[src/rtl/serial_adder6.sv]
// serial_adder6: bit-serial 6-bit adder. Each operation takes one IDLE->RUN
// handshake, six RUN cycles (one full-adder bit per cycle, LSB first) and
// one DONE cycle.
// Optional feature macro: SERIAL_ADDER6_OVF_EN enables the signed overflow
// flag. When it is undefined, ovf is tied to 0.
module serial_adder6 (
    input  logic       clk,
    input  logic       rst_n,
    input  logic       start,
    input  logic [5:0] a,
    input  logic [5:0] b,
    output logic       busy,
    output logic       done,
    output logic [5:0] sum,
    output logic       carry_out,
    output logic       ovf
);

    typedef enum logic [1:0] {
        IDLE = 2'd0,
        RUN  = 2'd1,
        DONE = 2'd2
    } state_t;

    state_t     state;
    state_t     state_next;

    logic [5:0] a_sh;
    logic [5:0] b_sh;
    logic [4:0] psum;    // result bits 0..4 collected so far, MSB-side fill
    logic       c;
    logic [2:0] cnt;

    logic       bit_s;
    logic       c_next;
    logic       last;

    // One full-adder slice on the operand LSBs
    always_comb begin
        bit_s  = a_sh[0] ^ b_sh[0] ^ c;
        c_next = (a_sh[0] & b_sh[0]) | (a_sh[0] & c) | (b_sh[0] & c);
        last   = (cnt == 3'd5);
    end

    // State register
    always_ff @(posedge clk or negedge rst_n) begin
        if (!rst_n) begin
            state <= IDLE;
        end else begin
            state <= state_next;
        end
    end

    // Next-state and status outputs
    always_comb begin
        state_next = state;
        busy       = 1'b0;
        done       = 1'b0;
        case (state)
            IDLE: begin
                if (start) begin
                    state_next = RUN;
                end
            end
            RUN: begin
                busy = 1'b1;
                if (last) begin
                    state_next = DONE;
                end
            end
            DONE: begin
                busy       = 1'b1;
                done       = 1'b1;
                state_next = IDLE;
            end
            default: begin
                state_next = IDLE;
            end
        endcase
    end

    // Operand shift registers, running carry, counter and result registers
    always_ff @(posedge clk or negedge rst_n) begin
        if (!rst_n) begin
            a_sh      <= '0;
            b_sh      <= '0;
            psum      <= '0;
            c         <= 1'b0;
            cnt       <= '0;
            sum       <= '0;
            carry_out <= 1'b0;
        end else begin
            case (state)
                IDLE: begin
                    if (start) begin
                        a_sh <= a;
                        b_sh <= b;
                        psum <= '0;
                        c    <= 1'b0;
                        cnt  <= '0;
                    end
                end
                RUN: begin
                    a_sh <= {1'b0, a_sh[5:1]};
                    b_sh <= {1'b0, b_sh[5:1]};
                    psum <= {bit_s, psum[4:1]};
                    c    <= c_next;
                    cnt  <= cnt + 3'd1;
                    // Visible result changes only when the final bit is known
                    if (last) begin
                        sum       <= {bit_s, psum};
                        carry_out <= c_next;
                    end
                end
                default: begin
                end
            endcase
        end
    end

`ifdef SERIAL_ADDER6_OVF_EN
    logic ovf_r;

    // Signed overflow: carry into bit 5 differs from carry out of bit 5
    always_ff @(posedge clk or negedge rst_n) begin
        if (!rst_n) begin
            ovf_r <= 1'b0;
        end else if (state == RUN && last) begin
            ovf_r <= c ^ c_next;
        end
    end

    assign ovf = ovf_r;
`else
    assign ovf = 1'b0;
`endif

endmodule
[config.mk]
export PLATFORM = ihp-sg13g2
export DESIGN_NAME = serial_adder6
export DESIGN_NICKNAME = d
export VERILOG_FILES = /design/src/rtl/serial_adder6.sv
export SDC_FILE = /design/constraint.sdc
export NUM_CORES = 1
export LEC_CHECK = 0
export ABC_CLOCK_PERIOD_IN_PS = 1000
export BUFFER_PORTS_ARGS = -buffer_cell sg13g2_buf_2
export CORE_AREA = 25 25 95 98
export DETAILED_ROUTE_END_ITERATION = 7
export DIE_AREA = 0 0 120 123
export PLACE_DENSITY = 0.77
export SYNTH_ARGS = -nofsm -noshare
export SYNTH_HDL_FRONTEND = slang
export SYNTH_SLANG_ARGS = --single-unit
[constraint.sdc]
create_clock -name clk -period 1 [get_ports clk]
set_input_delay 0.15 -clock clk [delete_from_list [all_inputs] [get_ports clk]]
set_output_delay 0.15 -clock clk [all_outputs]
set_load 0.005 [all_outputs]
==> Yosys cells after proc, flatten, opt, wreduce, memory -nomap -nowiden <==
Index checks and enable logic that the tools add are counted.
{ "totals": {"register_bits": 30, "in_bits": 15, "output_inout_bits": 10} }
{ "classes": {"addsub": 1, "n_eq_ne": 5, "muxes": 15, "bitwise_logic": 7, "reduce_logical": 6} }
{ "ops": {"columns": ["op", "count"], "rows": [
  ["$pmux 6 s2", 2],
  ["$mux 6", 2],
  ["$pmux 5 s2", 1],
  ["$pmux 3 s2", 1],
  ["$reduce_and 2->1", 3],
  ["$mux 5", 1],
  ["$mux 2", 2],
  ["$ne 2x2->1 const B", 2],
  ["$pmux 2 s2", 1],
  ["$add 3x1->3 const B", 1],
  ["$and 1x1->1", 3],
  ["$eq 3x3->1 const B", 1],
  ["$mux 1", 3],
  ["$mux 3", 1],
  ["$eq 2x1->1 const B", 1],
  ["$eq 2x2->1 const B", 1],
  ["$logic_not 2->1", 1],
  ["$or 1x1->1", 2],
  ["$pmux 1 s2", 1],
  ["$reduce_bool 2->1", 1],
  ["$reduce_or 2->1", 1],
  ["$xor 1x1->1", 2]
]} }

==> Logic depth before layout (Yosys ltp) <==
Gate-level depths: netlist of run 1.
{ "logic_depth": {"word_depth": 4, "ltp_mapped": 5, "ltp_nobuf": 3} }

==> Worst setup path after synthesis of run 1 <==
No wires, ideal clock.
{ "synth_timing": {"path_kind": "reg-to-reg", "startpoint": "register state[0]", "endpoint": "register sum[5]", "setup_time_ns": 0.122, "arrival_ns": 0.776, "required_time_ns": 0.878, "setup_slack_ns": 0.102, "stages_incl_launch_ff": 6, "path_buffers": 2, "synth_period_minus_slack_ns": 0.898, "cell_sequence": "dfrbpq_1 -> buf_8 -> nor2b_2 -> and3_1 -> buf_8 -> mux2_1"} }
{ "synth_between": {"elab_chain_len": 2} }
{ "synth_lines": {"columns": ["item", "line", "source"], "rows": [
  ["start: declaration", "25", "state_t state;"],
  ["start signal: assignment", "50", "state <= state_next;"],
  ["$eq 2x1->1", "93", "case (state)"],
  ["$reduce_and 2->1 (no line)", null, null],
  ["end signal: assignment", "111", "sum <= {bit_s, psum};"],
  ["end: declaration", "14", "output logic [5:0] sum,"]
]} }
No other way between the ends.
A chain may end at the register's enable or synchronous reset.

==> Worst setup path after layout of run 1 <==
{ "layout_timing": {"startpoint": "register state[0]", "endpoint": "output port busy"} }
{ "layout_between": {"elab_chain_len": 3} }
{ "layout_lines": {"columns": ["item", "line", "source"], "rows": [
  ["$eq 2x1->1 or $eq 2x2->1 (tied branches)", "59", "case (state)"],
  ["$reduce_or 2->1 (no line) (*)", null, null],
  ["$mux 1 (*)", "59", null],
  ["end: declaration", "12", "output logic busy,"]
]} }
Mark *: on every way between the ends. The rest lies on a longest branch, timed or not.

==> metrics, run 1 <==
vias in the first global route about 1,100; sw frac between 20% and 30%; first drt pass iteration count 4; count leader, synth dfrbpq_1; PwrDens 1392 mW/mm^2; Most used DFF post-synth dfrbpq_1; max-fanout violation count 0; Syn Nets 150; area grow syn2layout 13.36%; # clock sinks 30; DP Worst Slack 0.03150 ns; Slew Limit Headroom around nine tenths; DR WL/cell 25.30 um; fmax 1.064 GHz; Via density ~6; fin crit period between 0.9 and 1 ns; CTS root buf buf_2; I/O Pins 25; worst flop-to-flop path startpoint cnt[0]; CP max FO 7; Crit Path Class flop to primary output; simple-gate portion of the synthesized area between 10 and 15%; max-slew violations 0; Antenna diodes 0; Synth Instances ~140; Tcrit/Tclk final a little over nine tenths; main combinational cell family by area after synthesis compound AO/OA/AOI/OAI gates; Seq pwr share ~62%; Via Count 1,072; Syn Area/Cell 18.91 um^2; Clock transition at path regs 0.05 ns; Clock power frac 11.2%; n_taps 0; All-Layer GR Usage 4.517%; Rows 18; WP data required approximately 0.85 ns; Internal 3.038 mW; Combinational Power Share a little over a quarter; synth warn 1; RSZ-0062 raised after global routing true; port bufs 23; clock skew 0.01061 ns; worst hold path class input pin to async pin; Starting Density between 50% and 60%; die area 0.01476 mm^2; worst endpoint data arrival time 0.79 ns; Setup Viol. Count Final 0; H-tree depth 3; status finished clean; Remaining DRCs 0; Hold Violations, Final 0; antenna violations before repair 0; Num CTS Buffers 9; register area share after synthesis 57.58%; pin count of the biggest net entering global routing 9; cell family contributing the most delay on the critical path flip-flops; setup slack after layout roughly 0.06 ns; Total Wirelength 4453 um; Yosys cell types 21; insertion delay to the later sink of the worst-skew pair approximately 0.24 ns; Cell Area, Synth 0.002553 mm^2; Antenna Nets Post-Route 0; r2r worst-path depth 3; Die Width ~120 um; CP peak stage delay around 0.20 ns; GPL Wtd Cong approximately 0.49; CP Buf/Inv Count 2; Area contributors post-synth dfrbpq_1, o21ai_1, mux2_1; Max stage delay cell, worst path dfrbpq_2; grt ovf 0; CP Launch Point state[0]; measured slew at the worst slew-check pin between 0.2 and 0.25 ns; worst reg2reg endpoint carry_out; Core ar. 0.004703 mm^2; Max Cap Viol 0; CTS Hold Buffers Added 0; final hold slack roughly 0.13 ns; Die Y 123 um; Yosys reg bits 30; post-synthesis compound-gate area fraction between 10% and 20%; area share of the largest cell type after synthesis 57.58%; mux contribution to synthesized area 6.398%; proportion of layout cells with a drive suffix above 1 22.16%; Final Total Pwr approximately 4.0 mW; 1st-iter DRT viols between 60 and 70; NetSw slightly below 1 mW; crit path cell chain nor2b_2 > buf_8 > or2_1 > buf_2; dpl hpwl between 3000 and 4000 um; Post-synth top cells dfrbpq_1, o21ai_1, a22oi_1; CP endpoint kind primary output; Lkg Pwr approximately 130 nW; CTS Buffer Depth 2; first-pass GRT wire length around 7200 um; Max IR drop VDD about 10000 uV; startpoint types flop; fraction of synthesized cell area in xor and xnor cells approximately 1.1%; Reg2Reg Setup Slack approximately 0.070 ns; NumNets Final roughly 190; leading area contributor after synthesis dfrbpq_1; CTS tree built
==> area by class of cell <==
type | count | area (um^2)
Clock inverter | 2 | 10.89
Tie cell | 1 | 7.258
Timing Repair Buffer | 40 | 350.2
Fill cell | 236 | 1809
Clock buffer | 9 | 81.65
Sequential cell | 30 | 1471
Multi-Input combinational cell | 89 | 943.5
Inverter | 5 | 29.03
==> per-stage QoR <==
stage	setup TNS [ns]	cell area [um^2]	util, %	cells
final	0	2894	61.54	176
after global routing	-0.006962	2894	61.54	176
after CTS	0	2874	61.11	176
after detailed placement	0	2771	58.91	164
after global placement	0	2771	58.91	164
after floorplan	0	2553	-	135
==> worst register-to-register path: stages (launching register included) <==
cell      delay, ns
dfrbpq_1       0.22
nor2b_1        0.16
and3_2         0.25
mux2_1         0.18
==> kinds of logic after synthesis <==
family	count (synthesis)
AO/OA/AOI/OAI	49
flip-flops	30
AND/OR/NAND/NOR	29
buffers and inverters	15
multiplexers	9
XOR/XNOR	2
other	1
==> repair_timing <==
action,in CTS,in global routing
setup buffers,1,0
endpoints found under the setup margin,1,8
hold endpoints to repair,0,0
gates resized for setup,2,5
==> how the worst max path moves through the flow <==
stage	endpoint	depth (start not counted)	slack, ns
2_1_floorplan	sum[5]	5	0.10
3_3_place_gp	sum[0]	3	0.08
3_5_place_dp	carry_out	3	0.03
4_1_cts	sum[4]	3	0.02
5_1_grt	busy	4	-0.007
6_report	busy	4	0.06
==> layout by cell type (no fill, tap or decap), types with 2 or more instances in the layout <==
cell type	n
xnor2_1	2
a21oi_1	4
a21o_1	6
buf_2	33
dfrbpq_1	29
nor2_1	3
or2_1	3
o21ai_1	27
a22oi_1	12
nor2b_1	10
nand2_1	4
and2_1	4
buf_1	15
mux2_1	9
inv_1	6
==> flip-flops by register name, indices dropped and copies added (netlist names) <==
name / flops
c: 1
b_sh: 6
carry_out: 1
a_sh: 6
psum: 5
sum: 6
cnt: 3
state: 2
==> per-layer routing <==
metal / up-vias / wire (um) / track usage [%]
Metal4: 0 / 55 / 0.06161
Metal3: 12 / 1914 / 6.932
Metal5: - / 0 / 0
Metal1: 575 / - / -
Metal2: 485 / 2483 / 11.52
==> power groups by stage <==
stage / registers [mW] / logic [mW] / clock network (mW)
2_1_floorplan: 2.46 / 0.768 / 0
3_3_place_gp: 2.51 / 0.983 / 0
3_5_place_dp: 2.53 / 1.01 / 0
4_1_cts: 2.50 / 1.04 / 0.458
5_1_grt: 2.54 / 1.21 / 0.511
6_report: 2.50 / 1.08 / 0.450
(Power assumes the default switching activity.)
==> run 2: changes to the inputs <==
--- a/config.mk
+++ b/config.mk
@@ -11,6 +11,7 @@
 export DETAILED_ROUTE_END_ITERATION = 7
 export DIE_AREA = 0 0 120 123
 export PLACE_DENSITY = 0.77
+export RECOVER_POWER = 100
 export SYNTH_ARGS = -nofsm -noshare
 export SYNTH_HDL_FRONTEND = slang
 export SYNTH_SLANG_ARGS = --single-unit
==> constraint.sdc (replaced) <==
create_clock -name clk -period 1 [get_ports clk]
set_input_delay 0.15 -clock clk [delete_from_list [all_inputs] [get_ports clk]]
set_output_delay 0.15 -clock clk [all_outputs]
set_load 0.1 [all_outputs]
==> run 2 against run 1 <==
Effect of this change: combinational power is 51% higher; fmax down 2.2%; total power increased by 14%; clock skew is essentially flat; sequential cell count did not move; count of clock-buffer cells in the layout did not move; non-clock buffer count up 3; core utilization grew 1.7 points; sequential share of layout area fell by 1.3 points; largest cell class unchanged.
==> metrics, run 2 (same netlist as run 1, synthesis figures left out) <==
max-fanout violation count 0; antenna violations before repair 0; CTS tree built; Max Cap Viol 0; vias in the first global route roughly 1,100; CP peak stage delay between 0.2 and 0.25 ns; I/O Pins 25; Metal3 Resource Use GR under 10%; Starting Density between 50 and 60%; WP data required 0.85 ns; Hold Violations, Final 0; DR WL/cell 25.51 um; Metal2 GRT Util between 10 and 15%; n_taps 0; CTS root buf buf_2; startpoint types flop; CP Launch Point state[0]; status finished clean; WP depth 4; Rows 18; CTS Buffer Depth 2; Core ar. between 0.004 and 0.005 mm^2; Num CTS Buffers 9; 1st-iter DRT viols between 90 and 100; Metal4 GRT Util 0%; Setup Viol. Count Final 0; Antenna diodes 0; commonest non-fill, non-tap cell in the layout buf_2; Via density 6.196; r2r worst-path depth 5; Total Wirelength around 4600 um; most frequent cells in the layout buf_2, dfrbpq_1, o21ai_1; All-Layer GR Usage around 4.6%; grt ovf 0; Max IR drop VDD between 9000 and 10,000 uV; Tcrit/Tclk final a little over nine tenths; CP endpoint busy; RSZ-0062 raised after global routing true; crit path cell chain buf_8 > nor2_2 > or2_2 > buf_16; Remaining DRCs 0; worst endpoint data arrival time between 0.8 and 0.9 ns; fmax 1.041 GHz; pin count of the biggest net entering global routing 9; Cells on Worst Hold Path 3; port bufs 23; CTS Hold Buffers Added 0; NumNets Final roughly 190; first drt pass iteration count 4; H-tree depth 3; die area 0.01476 mm^2; max-slew violations 0; measured slew at the worst slew-check pin roughly 0.24 ns; Lkg Pwr ~120 nW; worst reg2reg endpoint b_sh[2]; clock skew around 0.011 ns; GPL Wtd Cong around 0.49; Max stage delay cell, worst path dfrbpq_2; area grow syn2layout 16.42%; Antenna Nets Post-Route 0; Via Count between 1,000 and 1,500; Top Usage Layer GRT Metal2; insertion delay to the later sink of the worst-skew pair ~0.23 ns; first-pass GRT wire length 7423 um; Clock transition at path regs about 0.050 ns; setup TNS 0 ns; PwrDens 1541 mW/mm^2; fin crit period just under 1 ns; CP endpoint kind primary output; CP max FO 5; Reg2Reg Setup Slack 0.07 ns; worst hold path class input pin to flop; CP Buf/Inv Count 2; # clock sinks 30; cell family contributing the most delay on the critical path flip-flops; proportion of layout cells with a drive suffix above 1 24.02%; largest registers a_sh: 6 flops, b_sh: 6 flops, sum: 6 flops; Final Total Pwr approximately 4.6 mW; worst flop-to-flop path startpoint state[0]; Die Y 123 um; Slew Limit Headroom between 90 and 100%; Die Width between 100 and 150 um; dpl hpwl between 3000 and 4000 um; Crit Path Class flop to primary output
[run 2: how the worst min path moves through the flow]
stage | start | to | slack [ns]
2_1_floorplan | rst_n | a_sh[0] | 0.25
3_3_place_gp | a_sh[1] | a_sh[1] | 0.28
3_5_place_dp | b_sh[4] | b_sh[4] | 0.29
4_1_cts | b[0] | b_sh[0] | 0.12
5_1_grt | b[0] | b_sh[0] | 0.10
6_report | b[0] | b_sh[0] | 0.13
[run 2: layout make-up]
| type | count | area, um^2 |
|---|---|---|
| timing repair buffer | 43 | 420.9 |
| clock inverter | 2 | 10.89 |
| fill | 247 | 1731 |
| multi-input combinational | 89 | 948.9 |
| sequential | 30 | 1473 |
| clock buffer | 9 | 81.65 |
| tie | 1 | 7.258 |
| inverter | 5 | 29.03 |
[run 2: per-layer routing]
metal	vias to the layer above	wire length (um)	share of wire, %
Metal5	-	0	0
Metal4	0	101	2.2
Metal3	24	1926	42
Metal2	504	2539	56
Metal1	581	-	-
[run 2: metrics by stage]
step | setup WS (ns) | cells | hold WS [ns] | cell area [um^2] | utilization (%)
2_1_floorplan | -0.1431 | 135 | 0.2470 | 2615 | -
3_3_place_gp | 0.09683 | 166 | 0.2834 | 2838 | 60.34
3_5_place_dp | 0.04363 | 166 | 0.2915 | 2838 | 60.34
4_1_cts | 0.01450 | 177 | 0.1224 | 2948 | 62.69
5_1_grt | -0.02196 | 179 | 0.1035 | 2972 | 63.19
6_report | 0.03906 | 179 | 0.1318 | 2972 | 63.19
[run 2: where the power goes]
| group | internal [mW] | total [mW] | switching [mW] |
|---|---|---|---|
| clock network | 0.182 | 0.441 | 0.259 |
| registers | 2.29 | 2.51 | 0.215 |
| logic | 0.666 | 1.63 | 0.966 |
| total | 3.14 | 4.58 | 1.44 |
[run 2: repair_timing]
action,in CTS,in global routing
resized for setup,3,4
setup endpoints to repair,2,11
setup buffers,0,2
[run 2: worst reg2reg max path, delay by kind of cell, from the launching register on]
family | cells | stage delay, ns
buffers and inverters | 2 | 0.31
flip-flops | 1 | 0.22
AO/OA/AOI/OAI | 2 | 0.18
AND/OR/NAND/NOR | 1 | 0.10
==> run 3: changes to the inputs <==
--- a/config.mk
+++ b/config.mk
@@ -5,11 +5,12 @@
 export SDC_FILE = /design/constraint.sdc
 export NUM_CORES = 1
 export LEC_CHECK = 0
+export ABC_AREA = 1
 export ABC_CLOCK_PERIOD_IN_PS = 1000
 export BUFFER_PORTS_ARGS = -buffer_cell sg13g2_buf_2
-export CORE_AREA = 25 25 95 98
+export CORE_AREA = 25 25 94 97
 export DETAILED_ROUTE_END_ITERATION = 7
-export DIE_AREA = 0 0 120 123
+export DIE_AREA = 0 0 119 122
 export PLACE_DENSITY = 0.77
 export RECOVER_POWER = 100
 export SYNTH_ARGS = -nofsm -noshare
==> run 3 against run 2 <==
Effect of this change: non-clock buffer count down 1; worst setup slack improved by 0.024 ns; critical endpoint unchanged; clock skew down 0.00081 ns; first-iteration DRC count is 43% lower; register-to-register slack is essentially flat; combinational power rose by 4%; total power rose by 3.1%; count of clock-buffer cells in the layout is the same.
==> metrics, run 3 <==
hold path start a[5]; worst hold path class input pin to flop; Total Wirelength 4414 um; Metal3 Resource Use GR under 10%; synth warn 1; Reg2Reg Setup Slack around 0.080 ns; Num CTS Buffers 9; fmax 1.068 GHz; worst flop-to-flop path startpoint state[0]; status finished clean; Post-synth top cells dfrbpq_1, nor2_1, nand2_1; area share of the largest cell type after synthesis approximately three fifths; Core ar. 0.004638 mm^2; worst endpoint data arrival time between 0.7 and 0.8 ns; Die Y between 100 and 150 um; Setup Viol. Count Final 0; Metal4 GRT Util 0%; Cell Area, Synth approximately 0.0024 mm^2; NumNets Final between 200 and 250; first-pass GRT wire length about 6900 um; worst reg2reg endpoint psum[3]; fin util approximately three fifths; Die Width around 120 um; register area share after synthesis ~60%; Area contributors post-synth dfrbpq_1, nor2_1, o21ai_1; Cells on Worst Hold Path 3; insertion delay to the later sink of the worst-skew pair 0.24 ns; # clock sinks 30; area grow syn2layout 16.07%; pin count of the biggest net entering global routing 9; die area approximately 0.015 mm^2; Starting Density between 50% and 60%; Remaining DRCs 0; Antenna diodes 0; leading area contributor after synthesis dfrbpq_1; proportion of layout cells with a drive suffix above 1 between 20% and 30%; non-filler instance count after layout 196; placed cell area approximately 0.0027 mm^2; RSZ-0062 raised after global routing false; Crit Path Class flop to primary output; largest registers a_sh: 6 flops, b_sh: 6 flops, sum: 6 flops; Syn Area/Cell 16.37 um^2; DR WL/cell 22.52 um; WHS Endpoint a_sh[5]; H-tree depth 3; WP data required roughly 0.85 ns; most frequent cells in the layout buf_2, dfrbpq_1, nor2_1; clock skew 0.01003 ns; CTS Buffer Depth 2; GPL Wtd Cong approximately 0.48; PwrDens ~1700 mW/mm^2; design area roughly 0.0028 mm^2; Yosys reg bits 30; grt ovf 0; 1st-iter DRT viols 54; commonest non-fill, non-tap cell in the layout buf_2; dpl hpwl between 3000 and 4000 um; port bufs 23; Synth Instances 149; CP max FO 8; r2r worst-path depth 5; DP Worst Slack approximately 0.080 ns; max-slew violations 0; CTS Hold Buffers Added 0; Metal2 GRT Util 11.43%; count leader, synth dfrbpq_1; antenna violations before repair 0; CTS tree built; All-Layer GR Usage roughly 4.5%; Lkg Pwr between 100 and 150 nW; Rows 18; Top Usage Layer GRT Metal2; Hold Violations, Final 0; Max IR drop VDD ~13,000 uV; first drt pass iteration count 4; fin crit period roughly 0.94 ns; Antenna Nets Post-Route 0; Via Count 1,097; vias in the first global route 1,139; placed insts ~180; measured slew at the worst slew-check pin between 0.2 and 0.25 ns; Slew Limit Headroom between 90% and 100%; max-fanout violation count 0; Via density about 5.6; startpoint types flop; I/O Pins 25; Tcrit/Tclk final 93.67%; Max Cap Viol 0; Syn Nets roughly 160; CP endpoint kind primary output; Yosys cell types 20; setup TNS 0 ns; Clock transition at path regs 0.06 ns; Most used DFF post-synth dfrbpq_1; setup slack after layout 0.06330 ns; CTS root buf buf_2; n_taps 0
## run 3: power breakdown
| part | total, mW | internal (mW) | switching [mW] |
|---|---|---|---|
| Sequential | 2.56 | 2.37 | 0.191 |
| Combinational | 1.70 | 0.505 | 1.20 |
| Clock | 0.457 | 0.182 | 0.275 |
| Total | 4.72 | 3.06 | 1.66 |
## run 3: area by class of cell
type | count | area [um^2]
clock buffer | 9 | 81.65
clock inverter | 2 | 10.89
fill | 260 | 1807
inverter | 18 | 105.2
multi-input combinational | 94 | 789.3
sequential | 30 | 1473
tie | 1 | 7.258
timing repair buffer | 42 | 362.9
## run 3: worst max path at each step
stage                        start  endpoint  slack, ns  cells after the start
after floorplan           state[1]      busy      -0.13                      3
after global placement      cnt[0]    sum[0]       0.15                      5
after detailed placement    cnt[0]    sum[2]       0.08                      5
after CTS                 state[0]      busy       0.03                      3
after global routing      state[1]      busy      0.005                      4
final                     state[1]      busy       0.06                      4
## run 3: repair_timing
item                       in CTS  in global routing
gates resized for setup         2                  3
pin swaps                       0                  2
setup buffers                   0                  3
cloned                          0                  0
setup endpoints to repair       1                  6
## run 3: metrics by stage
step,power [mW],hold slack [ns]
after floorplan,3.808,0.2470
after global placement,4.181,0.2771
after detailed placement,4.239,0.2824
after CTS,4.727,0.07321
after global routing,4.995,0.06885
final,4.723,0.07958
## run 3: cells by family (layout without fill, tap and decap cells)
family                 count (synthesis)  count (layout)  share of synthesized area [%]
AO/OA/AOI/OAI                         29              29                          11.23
AND/OR/NAND/NOR                       65              65                          21.43
other                                  1               1                         0.2976
flip-flops                            30              30                          60.27
buffers and inverters                 24              71                          6.771
## run 3: worst max-delay path, cell delays in order (launching register included)
cell      delay (ns)
dfrbpq_2        0.20
inv_4           0.04
nand2_2         0.10
nand2b_1        0.09
buf_8           0.12
## run 3: metal layers
metal   up-vias  share of wire, %  routed length (um)
Metal5        -                 0                   0
Metal4        0               2.1                  93
Metal3       16                44                1932
Metal2      490                54                2388
Metal1      591                 -                   -
